===== config.mk =====
export PLATFORM = asap7
export DESIGN_NAME = sram_1rw_64x64_req_ctrl_flat
export DESIGN_NICKNAME = d
export VERILOG_FILES = /design/src/rtl/sram_1rw_64x64_req_ctrl_if.sv /design/src/rtl/sram_1rw_64x64_req_ctrl.sv /design/src/flat_wrapper.sv
export SDC_FILE = /design/constraint.sdc
export NUM_CORES = 1
export LEC_CHECK = 0
export ABC_AREA = 1
export BUFFER_PORTS_ARGS = -buffer_cell BUFx3_ASAP7_75t_R
export CAP_MARGIN = 20
export CORE_AREA = 3 3 17.3 17.5
export CORNER = TC
export DETAILED_ROUTE_END_ITERATION = 10
export DIE_AREA = 0 0 20.3 20.5
export PLACE_DENSITY = 0.8
export RECOVER_POWER = 25
export SYNTH_ARGS = -nofsm -noshare
export SYNTH_HDL_FRONTEND = slang
export SYNTH_SLANG_ARGS = --single-unit

===== constraint.sdc =====
# times in ps, capacitances in fF
create_clock -name clk -period 690 [get_ports clk]
set_clock_uncertainty 15 [all_clocks]
set_input_delay 207 -clock clk [delete_from_list [all_inputs] [get_ports clk]]
set_output_delay 207 -clock clk [all_outputs]
set_load 2 [all_outputs]

===== src/rtl/sram_1rw_64x64_req_ctrl_if.sv =====
// Request/response bundle between the requester, the controller and the SRAM pins.
interface sram_1rw_64x64_req_ctrl_if #(
    parameter int ADDR_W = 6,
    parameter int DATA_W = 64
);
    logic              wr_valid;
    logic              wr_ready;
    logic [ADDR_W-1:0] wr_addr;
    logic [DATA_W-1:0] wr_data;
    logic              rd_valid;
    logic              rd_ready;
    logic [ADDR_W-1:0] rd_addr;
    logic              resp_valid;
    logic              resp_ready;
    logic [DATA_W-1:0] resp_data;
    logic              sram_en;
    logic              sram_write;
    logic [ADDR_W-1:0] sram_addr;
    logic [DATA_W-1:0] sram_write_data;
    logic [DATA_W-1:0] sram_read_data;

    // Environment side: issues requests, consumes responses, models the SRAM.
    modport master (
        output wr_valid, wr_addr, wr_data, rd_valid, rd_addr, resp_ready, sram_read_data,
        input  wr_ready, rd_ready, resp_valid, resp_data,
        input  sram_en, sram_write, sram_addr, sram_write_data
    );

    // Controller side.
    modport slave (
        input  wr_valid, wr_addr, wr_data, rd_valid, rd_addr, resp_ready, sram_read_data,
        output wr_ready, rd_ready, resp_valid, resp_data,
        output sram_en, sram_write, sram_addr, sram_write_data
    );
endinterface


===== src/rtl/sram_1rw_64x64_req_ctrl.sv =====
// Read/write arbiter in front of the 64x64 single-port SRAM, with a
// credit-limited response FIFO capturing the 1-cycle-latency read data.
module sram_1rw_64x64_req_ctrl #(
    parameter int ADDR_W     = 6,
    parameter int DATA_W     = 64,
    parameter int RESP_DEPTH = 2
) (
    input  logic                        clk,
    input  logic                        rst_n,
    sram_1rw_64x64_req_ctrl_if.slave    bus
);
    localparam int CNT_W = $clog2(RESP_DEPTH + 1);
    localparam int PTR_W = $clog2(RESP_DEPTH);

    typedef enum logic {
        PRI_WR = 1'b0,
        PRI_RD = 1'b1
    } pri_e;

    pri_e              pri_q, pri_d;
    logic [CNT_W-1:0]  count_q, count_d;
    logic              inflight_q, inflight_d;
    logic [PTR_W-1:0]  wptr_q, wptr_d;
    logic [PTR_W-1:0]  rptr_q, rptr_d;
    logic [DATA_W-1:0] mem_q [RESP_DEPTH];

    logic              grant_wr, grant_rd;
    logic              wr_elig, rd_elig, rd_ok;
    logic              push, pop;
    logic [CNT_W:0]    occ;

    assign push = inflight_q;
    assign pop  = (count_q != '0) && bus.resp_ready;

    // Occupancy counts the in-flight read too, so every issued read already owns a slot.
    assign occ   = {1'b0, count_q} + (CNT_W+1)'(inflight_q) - (CNT_W+1)'(pop);
    assign rd_ok = occ < (CNT_W+1)'(RESP_DEPTH);

    // Gating with rst_n keeps the SRAM idle during reset, independent of the inputs.
    assign wr_elig = rst_n && bus.wr_valid;
    assign rd_elig = rst_n && bus.rd_valid && rd_ok;

    // Round-robin grant; the pointer always moves to the side that was not served.
    always_comb begin
        grant_wr = 1'b0;
        grant_rd = 1'b0;
        pri_d    = pri_q;
        if (wr_elig && rd_elig) begin
            if (pri_q == PRI_WR) grant_wr = 1'b1;
            else                 grant_rd = 1'b1;
        end else if (wr_elig) begin
            grant_wr = 1'b1;
        end else if (rd_elig) begin
            grant_rd = 1'b1;
        end
        if (grant_wr)      pri_d = PRI_RD;
        else if (grant_rd) pri_d = PRI_WR;
    end

    assign bus.wr_ready        = grant_wr;
    assign bus.rd_ready        = grant_rd;
    assign bus.sram_en         = grant_wr | grant_rd;
    assign bus.sram_write      = grant_wr;
    assign bus.sram_addr       = grant_rd ? bus.rd_addr : bus.wr_addr;
    assign bus.sram_write_data = bus.wr_data;

    assign bus.resp_valid = (count_q != '0);
    assign bus.resp_data  = mem_q[rptr_q];

    // Next-state for FIFO pointers, occupancy and the read-in-flight flag.
    always_comb begin
        inflight_d = grant_rd;
        wptr_d     = wptr_q;
        rptr_d     = rptr_q;
        count_d    = count_q;
        if (push) wptr_d = (wptr_q == PTR_W'(RESP_DEPTH - 1)) ? '0 : wptr_q + 1'b1;
        if (pop)  rptr_d = (rptr_q == PTR_W'(RESP_DEPTH - 1)) ? '0 : rptr_q + 1'b1;
        case ({push, pop})
            2'b10:   count_d = count_q + 1'b1;
            2'b01:   count_d = count_q - 1'b1;
            default: count_d = count_q;
        endcase
    end

    // Control state register; reset drops queued and in-flight reads.
    always_ff @(posedge clk or negedge rst_n) begin
        if (!rst_n) begin
            pri_q      <= PRI_WR;
            count_q    <= '0;
            inflight_q <= 1'b0;
            wptr_q     <= '0;
            rptr_q     <= '0;
        end else begin
            pri_q      <= pri_d;
            count_q    <= count_d;
            inflight_q <= inflight_d;
            wptr_q     <= wptr_d;
            rptr_q     <= rptr_d;
        end
    end

    // Response storage: capture SRAM read data the cycle after the read access.
    always_ff @(posedge clk) begin
        if (push) mem_q[wptr_q] <= bus.sram_read_data;
    end
endmodule


===== src/flat_wrapper.sv =====
// flat-port wrapper written by rule: the top's interface ports become plain ports
module sram_1rw_64x64_req_ctrl_flat 
#(
    parameter int ADDR_W     = 6,
    parameter int DATA_W     = 64,
    parameter int RESP_DEPTH = 2
)
  (clk, rst_n, bus_wr_valid, bus_wr_addr, bus_wr_data, bus_rd_valid, bus_rd_addr, bus_resp_ready, bus_sram_read_data, bus_wr_ready, bus_rd_ready, bus_resp_valid, bus_resp_data, bus_sram_en, bus_sram_write, bus_sram_addr, bus_sram_write_data);
  sram_1rw_64x64_req_ctrl_if #(.ADDR_W(ADDR_W), .DATA_W(DATA_W)) bus_i ();
  input  logic clk;
  input  logic rst_n;
  input wire logic [$bits(bus_i.wr_valid)-1:0] bus_wr_valid;
  input wire logic [$bits(bus_i.wr_addr)-1:0] bus_wr_addr;
  input wire logic [$bits(bus_i.wr_data)-1:0] bus_wr_data;
  input wire logic [$bits(bus_i.rd_valid)-1:0] bus_rd_valid;
  input wire logic [$bits(bus_i.rd_addr)-1:0] bus_rd_addr;
  input wire logic [$bits(bus_i.resp_ready)-1:0] bus_resp_ready;
  input wire logic [$bits(bus_i.sram_read_data)-1:0] bus_sram_read_data;
  output wire logic [$bits(bus_i.wr_ready)-1:0] bus_wr_ready;
  output wire logic [$bits(bus_i.rd_ready)-1:0] bus_rd_ready;
  output wire logic [$bits(bus_i.resp_valid)-1:0] bus_resp_valid;
  output wire logic [$bits(bus_i.resp_data)-1:0] bus_resp_data;
  output wire logic [$bits(bus_i.sram_en)-1:0] bus_sram_en;
  output wire logic [$bits(bus_i.sram_write)-1:0] bus_sram_write;
  output wire logic [$bits(bus_i.sram_addr)-1:0] bus_sram_addr;
  output wire logic [$bits(bus_i.sram_write_data)-1:0] bus_sram_write_data;
  assign bus_i.wr_valid = bus_wr_valid;
  assign bus_i.wr_addr = bus_wr_addr;
  assign bus_i.wr_data = bus_wr_data;
  assign bus_i.rd_valid = bus_rd_valid;
  assign bus_i.rd_addr = bus_rd_addr;
  assign bus_i.resp_ready = bus_resp_ready;
  assign bus_i.sram_read_data = bus_sram_read_data;
  assign bus_wr_ready = bus_i.wr_ready;
  assign bus_rd_ready = bus_i.rd_ready;
  assign bus_resp_valid = bus_i.resp_valid;
  assign bus_resp_data = bus_i.resp_data;
  assign bus_sram_en = bus_i.sram_en;
  assign bus_sram_write = bus_i.sram_write;
  assign bus_sram_addr = bus_i.sram_addr;
  assign bus_sram_write_data = bus_i.sram_write_data;
  sram_1rw_64x64_req_ctrl #(.ADDR_W(ADDR_W), .DATA_W(DATA_W), .RESP_DEPTH(RESP_DEPTH)) u_core (.clk(clk), .rst_n(rst_n), .bus(bus_i));
endmodule

* Yosys cells after proc, flatten, opt, wreduce, memory -nomap -nowiden
Memory sizes are Yosys's and may differ from the RTL's. Index checks and enable logic that the tools add are counted.
Word-level totals: register bits 6, word-level logic and storage cells 39, memory bits (writable) 128, output and inout bits 139, input bits 145, memories 1
Memory list:
- u_core.mem_q | depth 2, width 64, rd ports 1, clocked after memory_dff 0, write ports 1, RTL line sram_1rw_64x64_req_ctrl.sv:25 | logic [DATA_W-1:0] mem_q [RESP_DEPTH];
Operators by class: $lt $le $gt $ge 1, bitwise operators 1, add/sub/neg operators 6, muxes and demuxes 15, eq/ne operators 2, reductions and logical operators 8
Operators with widths (count):
- 1-bit 2-to-1 mux | 13
- 6-bit 2-to-1 mux | 1
- 2-bit nonzero test | 3
- 1-bit logical AND | 5
- 2-bit case mux with 2 select lines | 1
- 2-bit by 1-bit adder with 3-bit output | 1
- 3-bit by 2-bit less-than comparator with 1-bit output (second input constant) | 1
- 3-bit by 1-bit subtractor with 3-bit output | 1
- 1-bit adder (second input constant) | 2
- 2-bit by 1-bit adder with 2-bit output (second input constant) | 1
- 2-bit by 1-bit equality test with 1-bit output (second input constant) | 1
- 2-bit equality test (second input constant) | 1
- 2-bit by 1-bit subtractor with 2-bit output (second input constant) | 1
- 1-bit bitwise OR | 1

* Logic depth before layout (Yosys ltp)
Gate-level depths: netlist of run 1.
word-level depth 10, depth in mapped cells 8, mapped depth without buffers 7

* Worst setup path after synthesis of run 1
OpenSTA, ideal clock, no wires.
path kind input port to output port, start point input port bus_resp_ready, end point output port bus_wr_ready, data required time 468.0 ps, cell stages on the path 6, data arrival time 338.5 ps, slack 129.5 ps, cell sequence INVx1 NOR3x1 OAI21x1 NAND2x2 OA21x2 BUFx2
Between the ends: cells in the longest elaborated chain, start to end 6
Ends and longest elaborated chain:
- from (decl) | RTL line flat_wrapper.sv:17 | input wire logic [$bits(bus_i.resp_ready)-1:0] bus_resp_ready;
- 1-bit logical AND | RTL line sram_1rw_64x64_req_ctrl.sv:33 | assign pop = (count_q != '0) && bus.resp_ready;
- 3-bit by 1-bit subtractor with 3-bit output | RTL line sram_1rw_64x64_req_ctrl.sv:36 | assign occ = {1'b0, count_q} + (CNT_W+1)'(inflight_q) - (CNT_W+1)'(pop);
- 3-bit by 2-bit less-than comparator with 1-bit output | RTL line sram_1rw_64x64_req_ctrl.sv:37 | assign rd_ok = occ < (CNT_W+1)'(RESP_DEPTH);
- 1-bit logical AND | RTL line sram_1rw_64x64_req_ctrl.sv:41 | assign rd_elig = rst_n && bus.rd_valid && rd_ok;
- 1-bit logical AND | RTL line sram_1rw_64x64_req_ctrl.sv:48 | if (wr_elig && rd_elig) begin
- 1-bit 2-to-1 mux | RTL line sram_1rw_64x64_req_ctrl.sv:48
- to (decl) | RTL line flat_wrapper.sv:19 | output wire logic [$bits(bus_i.wr_ready)-1:0] bus_wr_ready;
No other way between the ends.

* Final worst setup path of run 1
start point input port rst_n, end point output port bus_sram_addr[0]
Between the ends: cells in the longest elaborated chain, start to end 6, elaborated cells on any way between the ends 8, classes of those cells mux (4); reduce/logical (4)
Ends and longest elaborated chain:
- from (decl) | RTL line flat_wrapper.sv:11 | input logic rst_n;
- 1-bit logical AND (2 in a row) | RTL line sram_1rw_64x64_req_ctrl.sv:41
- 1-bit 2-to-1 mux | RTL line sram_1rw_64x64_req_ctrl.sv:53 | end else if (rd_elig) begin
- 1-bit 2-to-1 mux | RTL line sram_1rw_64x64_req_ctrl.sv:51 | end else if (wr_elig) begin
- 1-bit 2-to-1 mux (*) | RTL line sram_1rw_64x64_req_ctrl.sv:48
- 6-bit 2-to-1 mux (*) | RTL line sram_1rw_64x64_req_ctrl.sv:64 | assign bus.sram_addr = grant_rd ? bus.rd_addr : bus.wr_addr;
- to (decl) | RTL line flat_wrapper.sv:25 | output wire logic [$bits(bus_i.sram_addr)-1:0] bus_sram_addr;
Every way passes the cells marked *; elsewhere a longest branch is shown, timed or not.

==> results by group, run 1 <==
STA
  – Final Hold Vio Count: 0
  – Setup TNS: 0 ps
  – Fmax achieved: 1576 MHz
  – Relative slew slack: -11.51%
  – Max-slew violations: 79
  – Tcrit/Tclk final: 91.98%
  – Setup-failing EPs final: 0
  – Final worst path period need: 634.7 ps
  – Tightest Pin Transition: 356.8 ps
  – RSZ-0062 raised after global routing: no

Die
  – Initial Utilization: 45.27%
  – Die area: 416.2 µm²
  – Die W: 20.30 µm
  – Boundary pin count: 284
  – Die height: 20.50 µm
  – Row count: 52
  – Core area: 200.2 µm²

CTS
  – CTS Buf Count: 17
  – Worst skew pair latency: 83 ps
  – CTS tree: done
  – Post-CTS Setup Inserts: 0
  – # resized after CTS: 0
  – Hold_buf cts: 0
  – Clock root cell: BUFx4
  – Clk buf depth: 2
  – H-tree Lvls: 4
  – Clock Sinks: 134
  – Clock slew at reported path FFs: 16 ps

Hold path
  – Hold/Removal Path Class: flop to flop

Global route
  – First-pass GRT wire length: 2.986 mm
  – Gr ovfl total: 0
  – Vias in the first global route: 5709
  – Pin count of the biggest net entering global routing: 86
  – GRT Total Usage: 5.693%

Power
  – Overall power: 1414 µW
  – Leakage: 0.09173 µW
  – Pwr Density: 13300 nW/µm²
  – Worst vdd ir: 2837 µV

Setup path
  – Data required, critical path: 468 ps
  – Crit end category: output pin
  – Max FO, Critical Path: 10
  – CP cell instances: BUFx2 > AO21x1 > INVx1 > OAI21x1 > NAND2x1 > BUFx3
  – Slowest CP cell: AO21x1
  – Largest stage delay, worst path: 57 ps
  – Crit start category: input pin
  – WS Path Type: input pin to output pin
  – CP Data Arrival Time: 413 ps

Synthesis
  – Mapped Area: 90.62 µm²
  – Syn Area/Cell: 0.1202 µm²
  – FF+latch count, synth: 134
  – Seq/Total Area, Yosys: 43.70%
  – Cells after Synth: 754
  – Synth top area share: 41.19%
  – Yosys warnings: 1
  – Yosys top cell by area: DFFHQNx1
  – Synth cell types: 24
  – Top cells by area, synth: DFFHQNx1 41%, AO21x1 19%, NOR2x1 13%, BUFx2 8.4%, AND3x1 6.2%

Routing
  – Routed WL: 1.990 mm
  – Initial DRC Count: 166
  – Post-route ant nets: 0
  – DRC viols: 0
  – Vias: 6138
  – Routed vias/inst: 6.509
  – DR WL/cell: 2.110 µm
  – Drt pass-1 iters: 4

Placement
  – Routability cong.: 0.5319
  – I/O Buffers: 155
  – Post-DP HPWL: 1.423 mm

Finish
  – Most frequent cells in the layout: 196 x AO21x1, 154 x BUFx3, 130 x NOR2x1
  – Fin nets: 971
  – Commonest non-fill, non-tap cell in the layout: AO21x1
  – Area Overhead vs Synth: 17.33%
  – Share of post-route cells with drive strength above 1: 25.15%
  – Diode count: 0

Run
  – Max Cap Viol: 0

Outcome
  – Status: finished, violations left
  – Failing checks: max-slew violations
cells in the mapped netlist:
library cell,count
NOR3x1,1
BUFx2,105
INVx2,3
AND3x1,64
XNOR2x2,1
TIEHIx1,1
AND2x2,3
NOR2x1,130
BUFx3,8
AOI21x1,2
NAND2x1,9
NAND2x2,2
AO21x1,196
XOR2x2,4
DFFASRHQNx1,6
BUFx4f,1
OA21x2,3
BUFx6f,1
NAND3x1,7
NOR2x2,1
DFFHQNx1,128
INVx1,70
INVx3,1
OAI21x1,7
final timing paths:
check | to | from | slack [ps] | depth (start not counted)
max in group asynchronous | u_core.pri_q$_DFFE_PN0P_ | rst_n | 534 | 1
hold reg to reg | u_core.mem_q[0][18]$_DFFE_PP_ | u_core.mem_q[0][18]$_DFFE_PP_ | 50 | 2
setup / recovery | bus_sram_addr[0] | rst_n | 55 | 6
setup reg to reg | u_core.mem_q[1][5]$_DFFE_PP_ | u_core.wptr_q$_DFFE_PN0P_ | 249 | 4
min in group asynchronous | u_core.wptr_q$_DFFE_PN0P_ | rst_n | 106 | 1
hold / removal | u_core.mem_q[0][18]$_DFFE_PP_ | u_core.mem_q[0][18]$_DFFE_PP_ | 50 | 2
metrics by stage:
step / util, % / cell area [µm²] / worst slack [ps] / hold WS [ps] / cells
4_1_cts: 53.24 / 106.6 / 81.79 / 50.20 / 943
3_3_place_gp: 49.77 / 99.63 / 84.91 / 49.64 / 911
5_1_grt: 53.12 / 106.3 / 43.68 / 51.58 / 943
2_1_floorplan: - / 90.83 / 129.5 / 48.45 / 759
6_report: 53.12 / 106.3 / 55.32 / 49.72 / 943
3_5_place_dp: 49.77 / 99.63 / 81.98 / 49.77 / 911
final cells by class:
cell class                      count  area [µm²]
Clock buffer                       25       6.036
Clock inverter                      7      0.9040
Fill cell                        1043       93.84
Inverter                           74       3.295
Multi-Input combinational cell    430       38.99
Sequential cell                   134       39.60
Tap cell                          104       3.033
Tie cell                            6      0.2624
Timing Repair Buffer              163       14.20
critical path, delay by kind of cell:
family | cells | cell delay (ps)
compound gates | 2 | 84
simple gates | 1 | 12
buf+inv | 3 | 106
state kept, by name, indices dropped and copies added (netlist names):
register	count
u_core.wptr_q	1
u_core.count_q	2
u_core.rptr_q	1
u_core.pri_q	1
u_core.inflight_q	1
u_core.mem_q	128
power breakdown:
part           internal, µW  leakage [µW]  switching [µW]
sequential              452        0.0304            77.1
clock                   193        0.0102             101
combinational           306        0.0512             286
total                   950        0.0917             463
per-layer routing:
metal | track usage, % | routed length, µm
M6 | 0.1893 | 2
M7 | 0 | 0
M3 | 9.273 | 768
M2 | 10.82 | 693
M5 | 3.607 | 208
M4 | 4.695 | 317
cells by family after synthesis:
kind of cell              synth area share, %
and+or+nand+nor                         21.79
AOI/OAI and AO/OA                       20.42
buffers and inverters                   13.16
DFF                                     43.70
xor gates and xnor gates               0.8850
other                                 0.04827
Note: power is estimated with default switching activity, not from simulation.
==> run 2, diff against run 1 <==
--- a/config.mk
+++ b/config.mk
@@ -8,11 +8,11 @@
 export ABC_AREA = 1
 export BUFFER_PORTS_ARGS = -buffer_cell BUFx3_ASAP7_75t_R
 export CAP_MARGIN = 20
-export CORE_AREA = 3 3 17.3 17.5
+export CORE_AREA = 3 3 16.1 16.3
 export CORNER = TC
 export DETAILED_ROUTE_END_ITERATION = 10
-export DIE_AREA = 0 0 20.3 20.5
-export PLACE_DENSITY = 0.8
+export DIE_AREA = 0 0 19.1 19.3
+export PLACE_DENSITY = 0.92
 export RECOVER_POWER = 25
 export SYNTH_ARGS = -nofsm -noshare
 export SYNTH_HDL_FRONTEND = slang
==> run 2 against run 1 <==
Effect of this change: the run still ends with max-slew violations unresolved; final area down 1.3%; cell count decreased by 1.1%; maximum frequency decreased by 0.76%; clock power fell by 13%; wire length is 0.55% lower; first-iteration DRC count down 30%; critical path type unchanged.
==> results by group, run 2 (same netlist as run 1, synthesis figures left out) <==
Outcome
  – Status: finished, violations left
  – Failing checks: max-slew violations

Die
  – Die area: 368.6 µm²
  – Die height: 19.30 µm
  – Row count: 48
  – Core area: 169.4 µm²
  – Initial Utilization: 53.50%
  – Die W: 19.10 µm
  – Boundary pin count: 284

Finish
  – Top Registers: u_core.mem_q: 128 flops, u_core.count_q: 2 flops
  – Max reg flops: 128
  – Fill count: 854
  – Fin nets: 971
  – Diode count: 0
  – Post-route cell area: 104.9 µm²
  – Top reg by flops: u_core.mem_q
  – Area Overhead vs Synth: 15.80%
  – Share of post-route cells with drive strength above 1: 24.97%
  – Most frequent cells in the layout: 196 x AO21x1, 156 x BUFx3, 130 x NOR2x1
  – Commonest non-fill, non-tap cell in the layout: AO21x1

Routing
  – Top Metal Used: M6
  – Routed WL: 1.979 mm
  – Initial DRC Count: 116
  – M3 wire length: 814 µm
  – DR WL/cell: 2.121 µm
  – Vias: 6124
  – Post-route ant nets: 0
  – DRC viols: 0
  – WL M2: 645 µm
  – M4 WL: 326 µm
  – Routed vias/inst: 6.564
  – Drt pass-1 iters: 4

Power
  – Sw Share: 32.84%
  – Overall power: 1380 µW
  – Pwr Density: 13150 nW/µm²
  – Leakage: 0.09018 µW
  – Comb pwr share: 42.9%
  – Int Power: 927.0 µW
  – Sequential share of power: 38.5%
  – Clock share of power: 18.6%
  – Worst vdd ir: 3508 µV
  – Net switching power: 453.2 µW

Placement
  – Routability cong.: 0.5451
  – Post-DP HPWL: 1.444 mm
  – Placed Area: 99.39 µm²
  – I/O Buffers: 155

STA
  – Setup TNS: 0 ps
  – Tightest Pin Transition: 407.0 ps
  – Final worst path period need: 639.5 ps
  – Final Hold Vio Count: 0
  – Max-slew violations: 111
  – Setup-failing EPs final: 0
  – Fmax achieved: 1564 MHz
  – Relative slew slack: -27.20%
  – RSZ-0062 raised after global routing: no
  – Tcrit/Tclk final: 92.69%

Hold path
  – Launch point of the worst hold path: u_core.mem_q[0][20]$_DFFE_PP_
  – Min-Delay Endpoint: u_core.mem_q[0][20]$_DFFE_PP_
  – Hold/Removal Path Class: flop to flop
  – Hold depth: 2

CTS
  – Clock Sinks: 134
  – CTS Buf Count: 17
  – Post-CTS Setup Inserts: 0
  – # resized after CTS: 0
  – Hold_buf cts: 0
  – CTS tree: done
  – Clock slew at reported path FFs: 15 ps
  – H-tree Lvls: 4
  – Clock root cell: BUFx4
  – Worst skew pair latency: 81 ps
  – Clk buf depth: 2

Setup path
  – CP Data Arrival Time: 418 ps
  – WS Path Type: input pin to output pin
  – Max FO, Critical Path: 10
  – Reg2Reg Depth: 4
  – Crit end category: output pin
  – Crit start category: input pin
  – Data required, critical path: 468 ps
  – Reg2Reg Launch Point: u_core.wptr_q$_DFFE_PN0P_
  – Flop-to-flop setup slack: 217 ps
  – Reg2reg end: u_core.mem_q[1][6]$_DFFE_PP_

Global route
  – Pin count of the biggest net entering global routing: 96
  – Vias in the first global route: 5744
  – First-pass GRT wire length: 2.993 mm
  – GRT Total Usage: 6.423%
  – Gr ovfl total: 0

Run
  – Max Cap Viol: 0
run 2: cell types whose count changed in the layout (fill, tap and decap cells not counted), sizes merged:
cell	before	now
BUF	188	190
CKINVDC	1	0
INV	80	77
run 2: cell type report:
class	count	area, µm²	share of cell area, %
Sequential cell	134	39.60	37.74
Timing Repair Buffer	163	14.23	13.56
Tap cell	96	2.799	2.668
Clock inverter	3	0.2624	0.2501
Tie cell	6	0.2624	0.2501
Inverter	74	3.295	3.140
Multi-Input combinational cell	430	38.99	37.15
Clock buffer	27	5.497	5.238
run 2: worst max path at each step:
| stage | from | to | cells past startpoint |
|---|---|---|---|
| 6_report | rst_n | bus_sram_addr[1] | 6 |
| 5_1_grt | rst_n | bus_sram_addr[1] | 6 |
| 4_1_cts | rst_n | bus_sram_addr[1] | 6 |
| 3_5_place_dp | rst_n | bus_sram_addr[1] | 6 |
| 3_3_place_gp | rst_n | bus_sram_addr[2] | 6 |
| 2_1_floorplan | bus_resp_ready | bus_wr_ready | 6 |
run 2: metrics by stage:
step | hold slack (ps) | setup WS, ps | std cells | utilization, %
floorplan | 48.45 | 129.5 | 759 | -
global placement | 49.64 | 85.14 | 903 | 58.69
detailed placement | 49.88 | 78.44 | 903 | 58.69
CTS | 50.36 | 78.39 | 933 | 62.09
global route | 51.48 | 37.59 | 933 | 61.96
finish | 50.00 | 50.45 | 933 | 61.96
run 2: critical path, cell delays in order:
cell and delay (ps):
BUFx2 28, AO21x1 59, INVx1 57, OAI21x1 29, NAND2x1 13, BUFx3 21
run 2: routing by layer:
metal,global-route usage (%),up-vias
M7,0,-
M3,11.16,375
M2,11.88,3038
M1,-,2499
M6,0.1806,0
M4,5.043,190
M5,3.756,22
run 2: power groups by stage:
stage               clock [µW]  sequential, µW  combinational, µW
global placement             0             538                595
finish                     256             531                593
global route               266             538                629
CTS                        258             532                602
detailed placement           0             540                599
floorplan                    0             524                452
